[src/rtl/io_responder.sv]
// io_responder: memory-mapped board I/O block (keys, switches, HEX, LEDs)
// with a single-cycle ack bus, key-press edge capture and a maskable level
// interrupt. Define IO_KEY_DEBOUNCE_EN to add per-key debounce counters.
// Without it, the synchronized keys are used directly.
module io_responder #(
  parameter int          DBITS      = 16,
  parameter logic [15:0] DEB_CYCLES = 16'd50000
) (
  input  logic             clk,
  input  logic             rst_n,
  input  logic             req,
  input  logic             we,
  input  logic [DBITS-1:0] addr,
  input  logic [DBITS-1:0] wdata,
  output logic             ack,
  output logic [DBITS-1:0] rdata,
  input  logic [3:0]       key_in,
  input  logic [9:0]       sw_in,
  output logic [15:0]      hex_out,
  output logic [9:0]       ledr_out,
  output logic [7:0]       ledg_out,
  output logic             irq
);

  localparam logic [DBITS-1:0] A_KEY   = DBITS'(16'hFFF0);
  localparam logic [DBITS-1:0] A_SW    = DBITS'(16'hFFF2);
  localparam logic [DBITS-1:0] A_KEDGE = DBITS'(16'hFFF4);
  localparam logic [DBITS-1:0] A_KMASK = DBITS'(16'hFFF6);
  localparam logic [DBITS-1:0] A_HEX   = DBITS'(16'hFFF8);
  localparam logic [DBITS-1:0] A_LEDR  = DBITS'(16'hFFFA);
  localparam logic [DBITS-1:0] A_LEDG  = DBITS'(16'hFFFC);

  logic             ack_q, ack_d;
  logic [DBITS-1:0] rdata_q, rdata_d;
  logic [15:0]      hex_q, hex_d;
  logic [9:0]       ledr_q, ledr_d;
  logic [7:0]       ledg_q, ledg_d;
  logic [3:0]       kedge_q, kedge_d;
  logic [3:0]       kmask_q, kmask_d;
  logic             irq_q, irq_d;
  logic [3:0]       key_s1_q, key_s2_q;
  logic [9:0]       sw_s1_q, sw_s2_q;
  logic [3:0]       key_deb;      // current debounced key level
  logic [3:0]       key_deb_nxt;  // debounced key level after this edge
  logic [DBITS-1:0] rd_val;
  logic             wr;

`ifdef IO_KEY_DEBOUNCE_EN
  logic [15:0] cnt_q [4];
  logic [15:0] cnt_d [4];
  logic [3:0]  key_deb_q, key_deb_d;

  // Per-key stability counter: restarts whenever the synced key agrees with
  // the debounced level, saturates at the window end where the level flips.
  always_comb begin
    key_deb_d = key_deb_q;
    for (int i = 0; i < 4; i++) begin
      cnt_d[i] = cnt_q[i];
      if (key_s2_q[i] == key_deb_q[i]) begin
        cnt_d[i] = '0;
      end else if (cnt_q[i] >= DEB_CYCLES - 16'd1) begin
        key_deb_d[i] = key_s2_q[i];
      end else begin
        cnt_d[i] = cnt_q[i] + 16'd1;
      end
    end
  end

  // Debounce state registers; keys idle high (released) out of reset.
  always_ff @(posedge clk or negedge rst_n) begin
    if (!rst_n) begin
      key_deb_q <= 4'hF;
      for (int i = 0; i < 4; i++) cnt_q[i] <= '0;
    end else begin
      key_deb_q <= key_deb_d;
      for (int i = 0; i < 4; i++) cnt_q[i] <= cnt_d[i];
    end
  end

  assign key_deb     = key_deb_q;
  assign key_deb_nxt = key_deb_d;
`else
  // The synced key is the debounced key; DEB_CYCLES has no effect here and
  // is only referenced so the parameter remains part of the interface.
  if (DEB_CYCLES == 16'd0) begin : g_deb_window_unused
  end
  assign key_deb     = key_s2_q;
  assign key_deb_nxt = key_s1_q;
`endif

  // Read mux over the register map; unmapped addresses read as DEAD.
  always_comb begin
    rd_val = DBITS'(16'hDEAD);
    case (addr)
      A_KEY:   rd_val = DBITS'(key_deb);
      A_SW:    rd_val = DBITS'(sw_s2_q);
      A_KEDGE: rd_val = DBITS'(kedge_q);
      A_KMASK: rd_val = DBITS'(kmask_q);
      A_HEX:   rd_val = DBITS'(hex_q);
      A_LEDR:  rd_val = DBITS'(ledr_q);
      A_LEDG:  rd_val = DBITS'(ledg_q);
      default: rd_val = DBITS'(16'hDEAD);
    endcase
  end

  // Next-state: bus response, register writes, edge capture and interrupt.
  always_comb begin
    wr      = req & we;
    ack_d   = req;
    rdata_d = (req && !we) ? rd_val : '0;
    hex_d   = (wr && addr == A_HEX)   ? wdata[15:0] : hex_q;
    ledr_d  = (wr && addr == A_LEDR)  ? wdata[9:0]  : ledr_q;
    ledg_d  = (wr && addr == A_LEDG)  ? wdata[7:0]  : ledg_q;
    kmask_d = (wr && addr == A_KMASK) ? wdata[3:0]  : kmask_q;
    kedge_d = kedge_q;
    if (wr && addr == A_KEDGE) kedge_d = kedge_d & ~wdata[3:0];
    // A press on the same edge as a clear must survive, so set goes last.
    kedge_d = kedge_d | (key_deb & ~key_deb_nxt);
    irq_d   = |(kedge_q & kmask_q);
  end

  // State registers; reset aborts any in-flight request.
  always_ff @(posedge clk or negedge rst_n) begin
    if (!rst_n) begin
      ack_q    <= 1'b0;
      rdata_q  <= '0;
      hex_q    <= '0;
      ledr_q   <= '0;
      ledg_q   <= '0;
      kedge_q  <= '0;
      kmask_q  <= '0;
      irq_q    <= 1'b0;
      key_s1_q <= 4'hF;
      key_s2_q <= 4'hF;
      sw_s1_q  <= '0;
      sw_s2_q  <= '0;
    end else begin
      ack_q    <= ack_d;
      rdata_q  <= rdata_d;
      hex_q    <= hex_d;
      ledr_q   <= ledr_d;
      ledg_q   <= ledg_d;
      kedge_q  <= kedge_d;
      kmask_q  <= kmask_d;
      irq_q    <= irq_d;
      key_s1_q <= key_in;
      key_s2_q <= key_s1_q;
      sw_s1_q  <= sw_in;
      sw_s2_q  <= sw_s1_q;
    end
  end

  assign ack      = ack_q;
  assign rdata    = rdata_q;
  assign hex_out  = hex_q;
  assign ledr_out = ledr_q;
  assign ledg_out = ledg_q;
  assign irq      = irq_q;

endmodule

[config.mk]
export PLATFORM = ihp-sg13g2
export DESIGN_NAME = io_responder
export DESIGN_NICKNAME = d
export VERILOG_FILES = /design/src/rtl/io_responder.sv
export SDC_FILE = /design/constraint.sdc
export NUM_CORES = 1
export LEC_CHECK = 0
export ABC_CLOCK_PERIOD_IN_PS = 1140
export BUFFER_PORTS_ARGS = -buffer_cell sg13g2_buf_4
export CAP_MARGIN = 40
export CELL_PAD_IN_SITES_DETAIL_PLACEMENT = 1
export CELL_PAD_IN_SITES_GLOBAL_PLACEMENT = 2
export CORE_MARGIN = 20
export CORE_UTILIZATION = 33
export DETAILED_ROUTE_END_ITERATION = 10
export PLACE_DENSITY_LB_ADDON = 0.1
export SYNTH_ARGS = -nofsm -noshare
export SYNTH_HDL_FRONTEND = slang
export SYNTH_SLANG_ARGS = --single-unit
[constraint.sdc]
create_clock -name clk -period 1.14 [get_ports clk]
set_input_delay 0.228 -clock clk [delete_from_list [all_inputs] [get_ports clk]]
set_output_delay 0.228 -clock clk [all_outputs]
set_load 0.05 [all_outputs]
==> flow_metrics.tcl, run 1 <==
set metrics [dict create \
    cp.required_ns 1.36 \
    htree_levels 4 \
    wirelength_um 15150 \
    hpwl_um 11950 \
    clock_latency_ns 0.34 \
    hp-class "in2reg" \
    synth_seq_cells 88 \
    endpoint_kind "flip-flop" \
    rsz0062_at_grt "false" \
    wl_per_cell_um 31.56 \
    vias 2717 \
    fin_worst_skew_ns 0.004636 \
    num-nets-final 524 \
    startpoint "addr[8]" \
    hold_depth 2 \
    io_pins 102 \
    gp_congestion 0.5015 \
    syn-instance-count 279 \
    vdd_drop_max_mv 5.484 \
    fin_total_pwr_mw 6.404 \
    status "finished with violations" \
    synth_top_area_share_pct 68.54 \
    finalSetupTns_ns 0 \
    post-route-min-period_ns 1.088 \
    yosysTopAreaCell "dfrbpq_1" \
    gr-usage-all-layers_pct 6.683 \
    cts.path.max_buffers 2 \
    avgSynthCellArea_um2 22.55 \
    coreArea_mm2 0.01823 \
    ys_seq_area_share_pct 68.54 \
    final_common_cell "buf_4" \
    powerDensity_mw_per_mm2 709.0 \
    cts_tree "done" \
    drv_cap 0 \
    fin_util_pct 49.56 \
    area_growth_syn_to_layout_pct 43.58 \
    initial_core_util_pct 34.51 \
    hold_path_end "hex_out[10]$_DFFE_PN0P_" \
    antenna_found_initial 0 \
    hold_viol 0 \
    fmax_mhz 919.4 \
    overflow 0 \
    drv_fanout 1 \
    rows 35 \
    die_w_um 178.1 \
    taps 0 \
    syn_nets 329 \
    root_buffer "buf_4" \
    violations "max-fanout violations" \
    slew_viol_final 0 \
    r2r_end "rdata[3]$_DFF_PN0_" \
    design.die.area_mm2 0.03171 \
    wl_metal4_um 55 \
    syn_area_mm2 0.006291 \
    n_antenna_cell 0 \
    r2r_start "ledg_out[3]$_DFFE_PN0P_" \
    synth_warnings 1 \
    final_cell_mix "buf_4 (112), dfrbpq_1 (88), buf_1 (45)" \
    crit_type "in2reg" \
    crit_arrival_ns 1.31 \
    path_clk_slew_ns 0.03 \
    grt_pass1_vias 3033 \
    setup_violations 0 \
    clkSinkCount 88 \
    cts_setup_buffers 0 \
    rrSetupSlack_ns 0.27 \
    drtPass1Iterations 4 \
    hp-start "wdata[10]" \
    grt_max_degree 17 \
    crit_path_max_fanout 5 \
    grt_pass1_wl_um 22630 \
    vias_per_cell 5.660 \
    leakagePower_nw 609.6 \
    fin_crit_sh_pct 95.41 \
    remaining_drc_errors 0 \
    die_h_um 178.1 \
    drive_gt1_share_pct 31.67 \
    wl_metal2_um 8196 \
    io_buffers 101 \
    ys_types 28 \
    max_slew_margin_pct 90.83 \
    worst_pin_slew_ns 0.2299 \
    postRouteAntennaNets 0 \
    drt_iter0_markers 72 \
    cts_buffers 17 \
    startpoint_type "input port" \
    metal3_length_um 6899 \
    ys_top_cells_by_area "dfrbpq_1 (69%), mux2_1 (6.9%), o21ai_1 (4.0%), a21oi_1 (2.9%), nand2_1 (2.8%)" \
    worst-r2r-cell-count 5 \
    cts_resized 0 \
]
[cell type report]
type                       instances  area [um^2]
clock buffer                      17        391.9
clock inverter                     8        43.55
fill                            1150         9194
inverter                          18        97.98
multi-input combinational        161         1742
sequential                        88         4311
timing repair buffer             188         2446
[sequential cells by signal (all words and copies together), names as in the netlist]
signal,count
ledr_out,10
hex_out,16
kedge_q,4
rdata,16
kmask_q,4
key_deb_nxt,4
irq,1
ledg_out,8
sw_s2_q,10
sw_s1_q,10
key_deb,4
ack,1
[per-stage QoR]
stage	setup slack [ns]	hold WS [ns]	instance area [um^2]	cells
2_1_floorplan	-0.02322	0.1836	6305	279
3_3_place_gp	-0.2581	0.1845	8352	440
3_5_place_dp	-0.2848	0.1848	8352	440
4_1_cts	0.05778	0.06687	9032	480
5_1_grt	0.007895	0.04463	9032	480
6_report	0.05234	0.07945	9032	480
[logic make-up (layout without fill, tap and decap cells)]
| logic type | Yosys count | count (layout) | share of synthesized area [%] |
|---|---|---|---|
| buffers and inverters | 30 | 231 | 3.779 |
| and+or+nand+nor | 70 | 70 | 10.10 |
| AOI/OAI and AO/OA | 67 | 67 | 10.67 |
| DFF | 88 | 88 | 68.54 |
| muxes | 24 | 24 | 6.923 |
[critical path: stages]
cell     delay [ns]
buf_4          0.06
nand4_1        0.22
or2_1          0.20
or2_1          0.13
or2_1          0.19
buf_1          0.14
a21oi_1        0.09
nor2_1         0.04
[power by group]
| part | total, mW | internal (mW) | switching [mW] |
|---|---|---|---|
| sequential | 4.20 | 4.18 | 0.0139 |
| combinational | 0.324 | 0.167 | 0.157 |
| clock | 1.88 | 1.08 | 0.803 |
[how the worst max path moves through the flow]
| stage | endpoint | slack, ns | depth (start not counted) |
|---|---|---|---|
| 5_1_grt | rdata[15]$_DFF_PN0_ | 0.008 | 8 |
| 2_1_floorplan | rdata[5]$_DFF_PN0_ | -0.02 | 7 |
| 3_3_place_gp | rdata[5]$_DFF_PN0_ | -0.26 | 9 |
| 6_report | rdata[10]$_DFF_PN0_ | 0.05 | 8 |
| 4_1_cts | rdata[10]$_DFF_PN0_ | 0.06 | 8 |
| 3_5_place_dp | rdata[10]$_DFF_PN0_ | -0.28 | 8 |
[synth_stat cells]
master / instances
a221oi_1: 8
a22oi_1: 11
nand3_1: 2
nor2b_1: 1
buf_2: 4
o21ai_1: 28
and2_1: 4
inv_1: 18
and4_1: 1
dfrbpq_1: 88
nor2b_2: 1
nor3_1: 7
and3_1: 1
nand2_2: 2
nand3b_1: 1
nor2_2: 1
nor4_2: 2
nand4_1: 6
a21oi_1: 20
and3_2: 1
nor2_1: 10
or2_1: 3
buf_1: 3
buf_8: 1
mux2_1: 24
buf_4: 4
nand2b_1: 3
nand2_1: 24
[routing by layer]
layer / vias up / global-route usage, % / share of wire, %
Metal4: 0 / 0 / 0.36
Metal5: - / 0 / 0
Metal2: 1248 / 16.50 / 54
Metal1: 1450 / - / -
Metal3: 19 / 10.86 / 46
[timing repair]
item	in CTS	in global routing
endpoints found under the setup margin	0	0
hold endpoints to repair	15	0
hold buffers	15	0
No activity file was read; power rests on OpenSTA's default activity.
==> run 2, diff against run 1 <==
--- a/config.mk
+++ b/config.mk
@@ -11,4 +11,5 @@
 export CELL_PAD_IN_SITES_DETAIL_PLACEMENT = 1
 export CELL_PAD_IN_SITES_GLOBAL_PLACEMENT = 2
+export CORE_ASPECT_RATIO = 0.75
 export CORE_MARGIN = 20
 export CORE_UTILIZATION = 33
==> constraint.sdc (replaced) <==
create_clock -name clk -period 1.14 [get_ports clk]
set_input_delay 0.171 -clock clk [delete_from_list [all_inputs] [get_ports clk]]
set_output_delay 0.171 -clock clk [all_outputs]
set_load 0.05 [all_outputs]
==> flow_metrics.tcl, run 2 (same netlist as run 1, synthesis figures left out) <==
set metrics [dict create \
    io_pins 102 \
    finalSetupTns_ns 0 \
    wirelength_um 15130 \
    die_w_um 199.4 \
    drv_fanout 1 \
    clkSinkCount 88 \
    rsz0062_at_grt "false" \
    postRouteAntennaNets 0 \
    instances_no_fill 475 \
    fmax_mhz 930.8 \
    vias_per_cell 5.682 \
    gp_congestion 0.5084 \
    grt_max_degree 17 \
    fillers 1104 \
    hpwl_um 12130 \
    hp-class "in2reg" \
    crit_type "in2reg" \
    grt_pass1_wl_um 22780 \
    seq_area_mm2 0.004311 \
    taps 0 \
    powerDensity_mw_per_mm2 815.0 \
    crit_arrival_ns 1.25 \
    drt_iter0_markers 86 \
    crit_path_max_fanout 5 \
    final_cell_mix "buf_4 (109), dfrbpq_1 (88), buf_1 (42)" \
    cts.path.max_buffers 2 \
    num-nets-final 519 \
    remaining_drc_errors 0 \
    violations "max-fanout violations" \
    setup_violations 0 \
    drive_gt1_share_pct 31.79 \
    multi_input_area_mm2 0.001744 \
    rows 30 \
    slew_viol_final 0 \
    endpoint_kind "flip-flop" \
    gr-usage-all-layers_pct 6.529 \
    leakagePower_nw 589.3 \
    n_antenna_cell 0 \
    worst_pin_slew_ns 0.2707 \
    die_h_um 159.6 \
    hold_viol 0 \
    fin_total_pwr_mw 7.607 \
    post-place-cells 435 \
    status "finished with violations" \
    drtPass1Iterations 4 \
    antenna_found_initial 0 \
    root_buffer "buf_8" \
    fin_worst_skew_ns 0.003633 \
    coreArea_mm2 0.01802 \
    cts_buffers 17 \
    drv_cap 0 \
    clock_latency_ns 0.29 \
    htree_levels 4 \
    vias 2699 \
    overflow 0 \
    area_growth_syn_to_layout_pct 48.37 \
    path_clk_slew_ns 0.03 \
    initial_core_util_pct 34.91 \
    cts_tree "done" \
    startpoint_type "input port" \
    vdd_drop_max_mv 18.72 \
    fin_crit_sh_pct 94.24 \
    whs_ns 0.06784 \
    grt_pass1_vias 3109 \
    cp.required_ns 1.32 \
    wl_per_cell_um 31.85 \
    post-route-min-period_ns 1.074 \
    max_slew_margin_pct 89.20 \
    io_buffers 101 \
    design.die.area_mm2 0.03182 \
    final_common_cell "buf_4" \
]
-- run 2: changes by cell type in the layout (fill, tap and decap cells not counted), moves of 3 or more --
cell    before  now
buf_8       21    8
buf_1       45   42
buf_16       1   16
buf_4      112  109
-- run 2: through the flow --
stage	setup WS [ns]	util, %	cell area, um^2
4_1_cts	0.01643	51.79	9331
6_report	0.06564	51.80	9333
2_1_floorplan	0.01279	-	6291
3_3_place_gp	-0.1719	46.03	8294
3_5_place_dp	-0.1887	46.03	8294
5_1_grt	0.009031	51.80	9333
-- run 2: timing repair --
action	CTS	global route
setup endpoints to repair	0	10
hold buffers	15	0
gates resized for setup	0	1
setup buffers	0	0
endpoints found under the hold margin	15	0
-- run 2: cell type report --
cell class / instances / area share [%]
Sequential cell: 88 / 46.19
Inverter: 18 / 1.050
Clock buffer: 17 / 8.029
Clock inverter: 8 / 0.4666
Timing Repair Buffer: 183 / 25.58
Multi-Input combinational cell: 161 / 18.68
-- run 2: worst max-delay path, stage by stage --
cell and delay [ns]:
dlygate4sd3_1 0.36, buf_4 0.10, and2_2 0.14, nand4_1 0.14
buf_4 0.12, buf_4 0.10, mux2_1 0.13
-- run 2: metal layers --
metal / GRT usage (%) / vias to the layer above / routed length (um)
Metal3: 11.37 / 23 / 7388
Metal4: 0 / 0 / 65
Metal2: 15.09 / 1235 / 7675
Metal5: 0 / - / 0
Metal1: - / 1441 / -
-- run 2: power breakdown --
part / internal (mW) / switching, mW / total, mW
registers: 4.19 / 0.0141 / 4.20
clock network: 2.12 / 0.960 / 3.08
logic: 0.167 / 0.156 / 0.323
-- run 2: path summary, 6_finish.rpt --
kind	startpoint	end	slack [ns]	cells after the start
worst max-delay path	req	hex_out[8]$_DFFE_PN0P_	0.07	7
worst min-delay path	wdata[10]	hex_out[10]$_DFFE_PN0P_	0.07	2
worst max register to register	kedge_q[1]$_DFF_PN0_	rdata[1]$_DFF_PN0_	0.28	6
worst min register to register	sw_s1_q[9]$_DFF_PN0_	sw_s2_q[9]$_DFF_PN0_	0.19	0
max in group asynchronous	rst_n	ledr_out[0]$_DFFE_PN0P_	0.63	3
min in group asynchronous	rst_n	sw_s1_q[9]$_DFF_PN0_	0.18	2
==> run 3, diff against run 2 <==
Settings changed: ABC_AREA set to 1, CORE_UTILIZATION 33 to 32.
==> flow_metrics.tcl, run 3 <==
set metrics [dict create \
    synth_warnings 1 \
    wl_metal4_um 14 \
    instances_no_fill 545 \
    remaining_drc_errors 0 \
    finalWorstSetupSlack_ns 0.1242 \
    syn_area_mm2 0.006644 \
    drt_iter0_markers 72 \
    hp-class "in2reg" \
    grt_max_degree 17 \
    overflow 0 \
    slew_viol_final 0 \
    swShare_pct 14.72 \
    num-nets-final 589 \
    synth_seq_cells 88 \
    wl_metal2_um 7879 \
    die_w_um 206.4 \
    ys_seq_area_share_pct 64.88 \
    hold_viol 0 \
    powerDensity_mw_per_mm2 788.2 \
    taps 0 \
    synth.most_common_cell "dfrbpq_1" \
    setup_violations 0 \
    cp.required_ns 1.31 \
    cts_setup_buffers 0 \
    antenna_found_initial 0 \
    startpoint_type "input port" \
    hpwl_um 12880 \
    postRouteAntennaNets 0 \
    hp-start "wdata[10]" \
    fin_worst_skew_ns 0.005717 \
    metal3_length_um 7923 \
    sequentialPowerShare_pct 55.4 \
    clkSinkCount 88 \
    cts_tree "done" \
    syn-instance-count 352 \
    post-route-min-period_ns 1.016 \
    ys_types 26 \
    design.die.area_mm2 0.03401 \
    root_buffer "buf_8" \
    area_growth_syn_to_layout_pct 44.98 \
    synth_common_cells "dfrbpq_1 (88), nand2_1 (78), o21ai_1 (45)" \
    drv_cap 0 \
    leakagePower_nw 693.7 \
    comb_power_share_pct 4.1 \
    final_common_cell "buf_4" \
    vias 2923 \
    drv_fanout 1 \
    synth_top_area_share_pct 64.88 \
    cts_buffers 17 \
    max_slew_margin_pct 89.76 \
    drive_gt1_share_pct 31.19 \
    syn_nets 402 \
    worst_pin_slew_ns 0.2566 \
    die_h_um 164.8 \
    wirelength_um 15820 \
    p_clk_share_pct 40.6 \
    dp_slack_ns -0.1012 \
    fin_crit_sh_pct 89.10 \
    worst-r2r-cell-count 6 \
    drtPass1Iterations 4 \
    violations "max-fanout violations" \
    crit_path_max_fanout 5 \
    hold_path_end "hex_out[10]$_DFFE_PN0P_" \
    r2r_end "rdata[2]$_DFF_PN0_" \
    path_clk_slew_ns 0.03 \
    initial_core_util_pct 33.07 \
    grt_pass1_vias 3320 \
    vdd_drop_max_mv 23.66 \
    ys_top_cells_by_area "dfrbpq_1 (65%), nand2_1 (8.5%), o21ai_1 (6.1%), nand3_1 (3.1%), inv_1 (2.3%)" \
    post-place-cells 505 \
    rsz0062_at_grt "false" \
    endpoint_kind "flip-flop" \
    crit_arrival_ns 1.19 \
    status "finished with violations" \
    synthFlopType "dfrbpq_1" \
    rows 32 \
    avgSynthCellArea_um2 18.88 \
    wl_per_cell_um 29.02 \
    grt_pass1_wl_um 24150 \
    clock_latency_ns 0.30 \
    r2r_start "kedge_q[2]$_DFF_PN0_" \
    io_pins 102 \
    finalSetupTns_ns 0 \
    final_cell_mix "buf_4 (111), dfrbpq_1 (88), nand2_1 (78)" \
    io_buffers 101 \
    coreArea_mm2 0.02009 \
    cts.path.max_buffers 2 \
    fmax_mhz 984.5 \
    gp_congestion 0.5064 \
    yosysTopAreaCell "dfrbpq_1" \
    htree_levels 4 \
    intPower_mw 6.474 \
    crit_type "in2reg" \
    n_antenna_cell 0 \
    vias_per_cell 5.363 \
    switching_power_mw 1.118 \
    rrSetupSlack_ns 0.44 \
    gr-usage-all-layers_pct 6.582 \
    hold_depth 2 \
]
==> run 3: cell types whose count changed after synthesis, moves of 10 or more <==
cell and change:
mux2_1 -18, inv_1 +10, nand2_1 +54, o21ai_1 +17, nand3_1 +21, nor2b_1 +11
==> run 3: what timing repair did <==
item / in CTS / in global routing
gates resized for setup: 0 / 0
hold buffers: 15 / 0
hold endpoints to repair: 15 / 0
==> run 3: layout make-up <==
cell class | instances | area, um^2
Clock buffer | 17 | 749.3
Clock inverter | 8 | 43.55
Fill cell | 1297 | 10460
Inverter | 30 | 170.6
Multi-Input combinational cell | 225 | 1999
Sequential cell | 88 | 4311
Timing Repair Buffer | 177 | 2359
==> run 3: worst max-delay path by stage <==
stage / from / endpoint / slack [ns] / cells past startpoint
detailed placement: addr[5] / rdata[2]$_DFF_PN0_ / -0.10 / 12
floorplan: addr[10] / hex_out[0]$_DFFE_PN0P_ / 0.08 / 9
global placement: addr[10] / rdata[5]$_DFF_PN0_ / -0.08 / 12
CTS: req / hex_out[1]$_DFFE_PN0P_ / 0.12 / 8
global route: req / ledr_out[1]$_DFFE_PN0P_ / 0.08 / 8
finish: req / kedge_q[1]$_DFF_PN0_ / 0.12 / 8
==> run 3: per-stage QoR <==
stage | area [um^2] | util, % | hold WS (ns) | total power, mW
floorplan | 6644 | - | 0.1836 | 4.314
global placement | 8595 | 42.78 | 0.1849 | 4.518
detailed placement | 8595 | 42.78 | 0.1860 | 4.522
CTS | 9633 | 47.95 | 0.04439 | 7.652
global route | 9633 | 47.95 | 0.03810 | 7.794
finish | 9633 | 47.95 | 0.06720 | 7.592
==> run 3: power groups by stage <==
| stage | Sequential, mW | Combinational, mW | Clock, mW |
|---|---|---|---|
| 2_1_floorplan | 4.27 | 0.0425 | 0 |
| 3_3_place_gp | 4.24 | 0.278 | 0 |
| 3_5_place_dp | 4.24 | 0.281 | 0 |
| 4_1_cts | 4.21 | 0.314 | 3.13 |
| 5_1_grt | 4.21 | 0.333 | 3.25 |
| 6_report | 4.20 | 0.308 | 3.08 |
==> run 3: critical path, cell delays in order <==
cell	delay [ns]
dlygate4sd3_1	0.35
buf_4	0.09
nand2_1	0.05
inv_1	0.14
nand3_1	0.12
buf_4	0.11
o21ai_1	0.10
o21ai_1	0.06
==> run 3: logic make-up (layout without fill, tap and decap cells) <==
logic type | after synthesis | count (layout) | synth area share, %
multiplexers | 6 | 6 | 1.638
AO/OA/AOI/OAI | 59 | 59 | 8.109
AND/OR/NAND/NOR | 160 | 160 | 20.34
flip-flops | 88 | 88 | 64.88
buffers and inverters | 39 | 232 | 5.025
==> run 3: metal layers <==
metal	vias up	track usage (%)	share of wire [%]
Metal1	1594	-	-
Metal2	1327	15.45	50
Metal3	2	11.35	50
Metal4	0	0	0.089
Metal5	-	0	0
